==> src/rtl/shift_reg_sequencer_pkg.sv <==
// Shared encodings for the shift-register sequencer: opcodes, FSM states,
// datapath mode selects and small opcode classification helpers.
package shift_seq_pkg;

   typedef enum logic [2:0] {
      OP_LOAD = 3'd0,
      OP_SHR  = 3'd1,
      OP_SHL  = 3'd2,
      OP_ROTR = 3'd3,
      OP_ROTL = 3'd4
   } op_e;

   typedef enum logic [1:0] {
      ST_IDLE  = 2'd0,
      ST_LOAD  = 2'd1,
      ST_SHIFT = 2'd2,
      ST_DONE  = 2'd3
   } state_e;

   typedef enum logic [1:0] {
      SEL_HOLD = 2'b00,
      SEL_SHR  = 2'b01,
      SEL_SHL  = 2'b10,
      SEL_LOAD = 2'b11
   } sel_e;

   function automatic logic is_shift_op(logic [2:0] op);
      logic r;
      case (op)
         OP_SHR, OP_SHL, OP_ROTR, OP_ROTL: r = 1'b1;
         default:                          r = 1'b0;
      endcase
      return r;
   endfunction

   function automatic logic is_right_op(logic [2:0] op);
      return (op == OP_SHR) || (op == OP_ROTR);
   endfunction

endpackage

==> src/rtl/shift_reg_sequencer_if.sv <==
// Command handshake between a host-side FSM and the shift-register sequencer.
interface shift_reg_sequencer_if #(
   parameter int WIDTH = 4,
   parameter int AMT_W = 3
);
   logic             cmd_valid;
   logic             cmd_ready;
   logic [2:0]       cmd_op;
   logic [AMT_W-1:0] cmd_amt;
   logic [WIDTH-1:0] cmd_data;
   logic             cmd_fill;
   logic             abort;

   modport master (
      output cmd_valid, cmd_op, cmd_amt, cmd_data, cmd_fill, abort,
      input  cmd_ready
   );

   modport slave (
      input  cmd_valid, cmd_op, cmd_amt, cmd_data, cmd_fill, abort,
      output cmd_ready
   );
endinterface

==> src/rtl/shift_reg_sequencer_counter.sv <==
// Loadable down-counter tracking remaining shift cycles; last flags the
// final cycle (count == 1).
module shift_down_counter #(
   parameter int AMT_W = 3
) (
   input  logic             clk,
   input  logic             rst,
   input  logic             load,
   input  logic [AMT_W-1:0] load_val,
   input  logic             dec,
   output logic             last
);
   logic [AMT_W-1:0] cnt_d, cnt_q;

   // NOTE: every variable written here gets its default first, so no path
   // leaves it unassigned and no latch is inferred.
   always_comb begin
      cnt_d = cnt_q;
      if (load) begin
         cnt_d = load_val;
      end else if (dec && (cnt_q != '0)) begin
         cnt_d = cnt_q - 1'b1;
      end
   end

   // NOTE: state updates use non-blocking assignment so every flop samples
   // the pre-edge values regardless of statement order.
   always_ff @(posedge clk) begin
      if (!rst) begin
         cnt_q <= '0;
      end else begin
         cnt_q <= cnt_d;
      end
   end

   assign last = (cnt_q == AMT_W'(1));
endmodule

==> src/rtl/shift_reg_sequencer.sv <==
// Command-driven controller for a universal shift register: turns load,
// shift and rotate commands into per-cycle mode selects and serial inputs.
module shift_reg_sequencer
   import shift_seq_pkg::*;
#(
   parameter int WIDTH = 4,
   parameter int AMT_W = 3
) (
   input  logic                  clk,
   input  logic                  rst,
   shift_reg_sequencer_if.slave  cmd,
   input  logic [WIDTH-1:0]      q,
   output logic [1:0]            sel,
   output logic [WIDTH-1:0]      p_in,
   output logic                  serial_right,
   output logic                  serial_left,
   output logic                  busy,
   output logic                  done,
   output logic                  err
);
   state_e           state_d, state_q;
   logic [2:0]       op_d, op_q;
   logic [WIDTH-1:0] data_d, data_q;
   logic             fill_d, fill_q;
   logic             err_d, err_q;
   logic             cnt_load, cnt_dec, cnt_last;

   logic [1:0]       sel_c;
   logic             ready_c, sr_c, sl_c, busy_c, done_c, err_c;

   shift_down_counter #(.AMT_W(AMT_W)) u_cnt (
      .clk      (clk),
      .rst      (rst),
      .load     (cnt_load),
      .load_val (cmd.cmd_amt),
      .dec      (cnt_dec),
      .last     (cnt_last)
   );

   always_comb begin
      state_d  = state_q;
      op_d     = op_q;
      data_d   = data_q;
      fill_d   = fill_q;
      err_d    = err_q;
      cnt_load = 1'b0;
      cnt_dec  = 1'b0;
      case (state_q)
         ST_IDLE: begin
            // abort outranks cmd_valid so a cancelled host never starts work
            if (cmd.cmd_valid && !cmd.abort) begin
               op_d   = cmd.cmd_op;
               data_d = cmd.cmd_data;
               fill_d = cmd.cmd_fill;
               err_d  = 1'b0;
               if (cmd.cmd_op == OP_LOAD) begin
                  state_d = ST_LOAD;
               end else if (is_shift_op(cmd.cmd_op)) begin
                  if (cmd.cmd_amt != '0) begin
                     state_d  = ST_SHIFT;
                     cnt_load = 1'b1;
                  end else begin
                     state_d = ST_DONE;
                  end
               end else begin
                  state_d = ST_DONE;
                  err_d   = 1'b1;
               end
            end
         end
         ST_LOAD: begin
            state_d = cmd.abort ? ST_IDLE : ST_DONE;
         end
         ST_SHIFT: begin
            cnt_dec = 1'b1;
            if (cmd.abort) begin
               state_d = ST_IDLE;
            end else if (cnt_last) begin
               state_d = ST_DONE;
            end
         end
         ST_DONE: begin
            state_d = ST_IDLE;
            err_d   = 1'b0;
         end
         default: begin
            state_d = ST_IDLE;
         end
      endcase
   end

   always_ff @(posedge clk) begin
      if (!rst) begin
         state_q <= ST_IDLE;
         op_q    <= '0;
         data_q  <= '0;
         fill_q  <= 1'b0;
         err_q   <= 1'b0;
      end else begin
         state_q <= state_d;
         op_q    <= op_d;
         data_q  <= data_d;
         fill_q  <= fill_d;
         err_q   <= err_d;
      end
   end

   // Moore decode; only the rotate feedback bits look at q, which is itself a flop.
   always_comb begin
      sel_c   = SEL_HOLD;
      ready_c = 1'b0;
      sr_c    = 1'b0;
      sl_c    = 1'b0;
      busy_c  = 1'b0;
      done_c  = 1'b0;
      err_c   = 1'b0;
      case (state_q)
         ST_IDLE: begin
            ready_c = 1'b1;
         end
         ST_LOAD: begin
            sel_c  = SEL_LOAD;
            busy_c = 1'b1;
         end
         ST_SHIFT: begin
            busy_c = 1'b1;
            if (is_right_op(op_q)) begin
               sel_c = SEL_SHR;
               sr_c  = (op_q == OP_ROTR) ? q[0] : fill_q;
            end else begin
               sel_c = SEL_SHL;
               sl_c  = (op_q == OP_ROTL) ? q[WIDTH-1] : fill_q;
            end
         end
         ST_DONE: begin
            done_c = 1'b1;
            err_c  = err_q;
         end
         default: begin
            sel_c = SEL_HOLD;
         end
      endcase
   end

   // Reset is level-sensitive on the outputs so nothing leaks while rst is low.
   assign cmd.cmd_ready = rst & ready_c;
   assign sel           = rst ? sel_c : 2'b00;
   assign p_in          = rst ? data_q : '0;
   assign serial_right  = rst & sr_c;
   assign serial_left   = rst & sl_c;
   assign busy          = rst & busy_c;
   assign done          = rst & done_c;
   assign err           = rst & err_c;
endmodule
==> src/flat_wrapper.sv <==
// flat-port wrapper written by rule: the top's interface ports become plain ports
module shift_reg_sequencer_flat import shift_seq_pkg::*;
#(
   parameter int WIDTH = 4,
   parameter int AMT_W = 3
)
  (clk, rst, q, sel, p_in, serial_right, serial_left, busy, done, err, cmd_cmd_valid, cmd_cmd_op, cmd_cmd_amt, cmd_cmd_data, cmd_cmd_fill, cmd_abort, cmd_cmd_ready);
  shift_reg_sequencer_if #(.WIDTH(WIDTH), .AMT_W(AMT_W)) cmd_i ();
  input  logic clk;
  input  logic rst;
  input  logic [WIDTH-1:0] q;
  output logic [1:0] sel;
  output logic [WIDTH-1:0] p_in;
  output logic serial_right;
  output logic serial_left;
  output logic busy;
  output logic done;
  output logic err;
  input wire logic [$bits(cmd_i.cmd_valid)-1:0] cmd_cmd_valid;
  input wire logic [$bits(cmd_i.cmd_op)-1:0] cmd_cmd_op;
  input wire logic [$bits(cmd_i.cmd_amt)-1:0] cmd_cmd_amt;
  input wire logic [$bits(cmd_i.cmd_data)-1:0] cmd_cmd_data;
  input wire logic [$bits(cmd_i.cmd_fill)-1:0] cmd_cmd_fill;
  input wire logic [$bits(cmd_i.abort)-1:0] cmd_abort;
  output wire logic [$bits(cmd_i.cmd_ready)-1:0] cmd_cmd_ready;
  assign cmd_i.cmd_valid = cmd_cmd_valid;
  assign cmd_i.cmd_op = cmd_cmd_op;
  assign cmd_i.cmd_amt = cmd_cmd_amt;
  assign cmd_i.cmd_data = cmd_cmd_data;
  assign cmd_i.cmd_fill = cmd_cmd_fill;
  assign cmd_i.abort = cmd_abort;
  assign cmd_cmd_ready = cmd_i.cmd_ready;
  shift_reg_sequencer #(.WIDTH(WIDTH), .AMT_W(AMT_W)) u_core (.clk(clk), .rst(rst), .cmd(cmd_i), .q(q), .sel(sel), .p_in(p_in), .serial_right(serial_right), .serial_left(serial_left), .busy(busy), .done(done), .err(err));
endmodule
==> config.mk <==
export PLATFORM = asap7
export DESIGN_NAME = shift_reg_sequencer_flat
export DESIGN_NICKNAME = d
export VERILOG_FILES = /design/src/rtl/shift_reg_sequencer_pkg.sv /design/src/rtl/shift_reg_sequencer_if.sv /design/src/rtl/shift_reg_sequencer_counter.sv /design/src/rtl/shift_reg_sequencer.sv /design/src/flat_wrapper.sv
export SDC_FILE = /design/constraint.sdc
export NUM_CORES = 1
export LEC_CHECK = 0
export BUFFER_PORTS_ARGS = -buffer_cell BUFx2_ASAP7_75t_R
export CORE_UTILIZATION = 55
export CORNER = BC
export DETAILED_ROUTE_END_ITERATION = 10
export GPL_TIMING_DRIVEN = 0
export PLACE_DENSITY_LB_ADDON = 0.3
export SETUP_SLACK_MARGIN = 50.0
export SLEW_MARGIN = 20
export SYNTH_ARGS = -nofsm -noshare
export SYNTH_HDL_FRONTEND = slang
export SYNTH_HIERARCHICAL = 1
export SYNTH_MINIMUM_KEEP_SIZE = 0
export SYNTH_SLANG_ARGS = --single-unit
export TNS_END_PERCENT = 50
==> constraint.sdc <==
# times in ps, capacitances in fF
create_clock -name clk -period 340 [get_ports clk]
set_clock_uncertainty 5 [all_clocks]
set_input_delay 51 -clock clk [delete_from_list [all_inputs] [get_ports clk]]
set_output_delay 51 -clock clk [all_outputs]
set_load 1 [all_outputs]
==> impl_metrics.env <==
export IMPL_rsz0062_at_grt="no"
export IMPL_ctsResizeCount=0
export IMPL_fin_crit_sh=0.668
export IMPL_multi_input_area_um2=7.25
export IMPL_fp_coreArea_um2=22.1
export IMPL_switching_share=0.288
export IMPL_yosysSeqAreaShare=0.315
export IMPL_crit_arrival_ps=171
export IMPL_status="completed"
export IMPL_pwr_share_seq=0.495
export IMPL_drc=0
export IMPL_wl_per_cell_um=1.50
export IMPL_die_h_um=6.86
export IMPL_overflow=0
export IMPL_rr_endpoint="u_core/u_cnt/cnt_q[1]"
export IMPL_min_path_type="input pin to register"
export IMPL_clk_pin_slew_ps=18
export IMPL_startpoint_type="register"
export IMPL_area_growth_pct=24.5
export IMPL_drt_first_pass_iters=2
export IMPL_clock_sinks=14
export IMPL_nets=161
export IMPL_track_usage=0.0692
export IMPL_hpwl_um=202
export IMPL_fmax_mhz=4400
export IMPL_clock_path_buffers=2
export IMPL_p_comb_frac=0.280
export IMPL_placedCellCount=171
export IMPL_worst_path_max_fanout=10
export IMPL_first_global_vias=1100
export IMPL_power_switching_uw=41.0
export IMPL_portBuffers=27
export IMPL_antenna_left=0
export IMPL_yosys_warnings=34
export IMPL_cts_buffers=3
export IMPL_grt_max_degree=11
export IMPL_hold_start="cmd_cmd_amt[2]"
export IMPL_synth_cell_types=22
export IMPL_grt_pass1_wl_um=437
export IMPL_post_route_min_period_ps=227
export IMPL_end_kind="output port"
export IMPL_syn_num_nets=129
export IMPL_required_ps=284
export IMPL_ff2ff_setup_slack_ps=147
export IMPL_preCtsSetupSlack_ps=131
export IMPL_synth_avg_cell_area_um2=0.118
export IMPL_final_cells=174
export IMPL_fill_cells=120
export IMPL_place_congestion=0.502
export IMPL_maxCapViolations=0
export IMPL_cts_hold_repair_buffers=0
export IMPL_syn_area_um2=13.0
export IMPL_totalPowerFinal_uw=142
export IMPL_die_x_um=6.86
export IMPL_whs_path_depth=3
export IMPL_seq_area_um2=4.08
export IMPL_cts_tree="done"
export IMPL_cts_setup_buffers=0
export IMPL_via_per_inst=6.37
export IMPL_first_iter_violations=15
export IMPL_max_vdd_ir_drop_uv=3360
export IMPL_row_count=17
export IMPL_finish_utilization=0.732
export IMPL_clkLatencyLatePin_ps=31
export IMPL_cellPowerDensity_nw_per_um2=8810
export IMPL_drive_gt1_frac=0.543
export IMPL_whs_endpoint="u_core/u_cnt/cnt_q[2]"
export IMPL_antennaDiodeCount=0
export IMPL_crit_type="register to output port"
export IMPL_synthCells=110
export IMPL_start_util=0.588
export IMPL_p_int_uw=101
export IMPL_wl_um=261
export IMPL_routed_via_count=1108
export IMPL_ios=31
export IMPL_hold_violations=0
export IMPL_relSlewSlack=0.871
export IMPL_rr_worst_depth=7
export IMPL_htreeDepth=1
export IMPL_finalSetupTns_ps=0
export IMPL_final_setup_viol_count=0
export IMPL_drv_slew=0
export IMPL_clock_power_share=0.225
export IMPL_ys_seq_elements=14
export IMPL_worstReg2RegStart="u_core/state_q[0]"
export IMPL_worstMarginPinSlew_ps=41.4
export IMPL_clockRootBuffer="BUFx2"
export IMPL_power_leakage_uw=0.0105
export IMPL_die_area_um2=47.0
export IMPL_fin_ws_ps=113
==> state kept, by name (all words and copies together) (netlist names) <==
name,flops
u_core/fill_q,1
u_core/state_q,2
u_core/u_cnt/cnt_q,3
u_core/err_q,1
u_core/data_q,4
u_core/op_q,3
==> metrics by stage <==
step | hold slack (ps) | area [µm²]
2_1_floorplan | 40.6 | 13.0
6_report | 31.8 | 16.2
4_1_cts | 31.4 | 16.2
5_1_grt | 31.4 | 16.2
3_3_place_gp | 41.8 | 15.9
3_5_place_dp | 42.3 | 15.9
==> worst max path at each step <==
stage | slack, ps | startpoint | to
floorplan | 145 | cmd_abort | u_core/u_cnt/cnt_q[0]
global placement | 132 | rst | err
detailed placement | 131 | rst | err
CTS | 114 | u_core/state_q[0] | serial_left
global route | 109 | u_core/state_q[0] | serial_left
finish | 113 | u_core/state_q[0] | serial_left
==> metal layers <==
layer,up-vias,track usage,wire (µm)
M7,-,0,0
M6,0,0,0
M5,0,0.0447,21
M4,21,0.0214,22
M3,76,0.124,117
M2,562,0.151,99
M1,449,-,-
==> critical path, stage by stage (launching register included) <==
cell      delay, ps
DFFHQNx1         46
BUFx3            24
AND2x2           24
OA211x2          30
BUFx2            14
==> layout by cell type, fill, tap and decap left out <==
cell      instances
AND4x2            1
AND2x2           10
DFFHQNx1         14
BUFx3             1
OAI21x1           1
AND5x1            1
OR3x1             3
NOR2x1            2
BUFx2            32
INVx1            19
NOR3x1            2
AO21x1            3
OR4x1             9
OA211x2          15
NAND2x2           1
AOI21x1           2
BUFx6f            4
OA21x2           11
NAND2x1           1
AND3x1            6
OR4x2             1
AND4x1            1
==> synth_stat cells <==
master	number	share of area
DFFHQNx1	14	0.31
OAI21x1	1	0.0090
BUFx3	1	0.0067
OR4x1	9	0.071
INVx1	19	0.064
AOI21x1	2	0.018
OR4x2	1	0.0090
OA21x2	11	0.087
NOR3x1	2	0.025
NOR2x1	2	0.013
AND5x1	1	0.0090
BUFx2	2	0.011
NAND2x1	1	0.0067
AND4x2	1	0.0090
AND4x1	1	0.0079
OA211x2	15	0.13
BUFx6f	4	0.045
AND3x1	6	0.040
AO21x1	3	0.020
NAND2x2	1	0.011
AND2x2	10	0.067
OR3x1	3	0.020
==> power by group through the flow <==
stage               clock network [µW]  registers [µW]  logic (µW)
finish                            31.9            70.5        39.8
global route                      33.6            70.7        41.5
CTS                               31.9            70.5        39.7
detailed placement                   0            72.7        39.6
global placement                     0            72.7        39.1
floorplan                            0            72.4        29.5
==> kinds of logic (layout without fill, tap and decap cells) <==
kind of cell | count (synthesis) | count (layout) | synth area share
AND/OR/NAND/NOR | 38 | 38 | 0.290
AO/OA/AOI/OAI | 32 | 32 | 0.269
buffers and inverters | 26 | 56 | 0.127
flip-flops | 14 | 14 | 0.315
==> area by class of cell <==
| type | count | area share |
|---|---|---|
| multi-input combinational | 70 | 0.449 |
| sequential | 14 | 0.253 |
| timing repair buffer | 27 | 0.122 |
| tap | 34 | 0.0614 |
| inverter | 19 | 0.0514 |
| buffer | 7 | 0.0505 |
| clock buffer | 3 | 0.0135 |
Note: power is estimated with default switching activity, not from simulation.
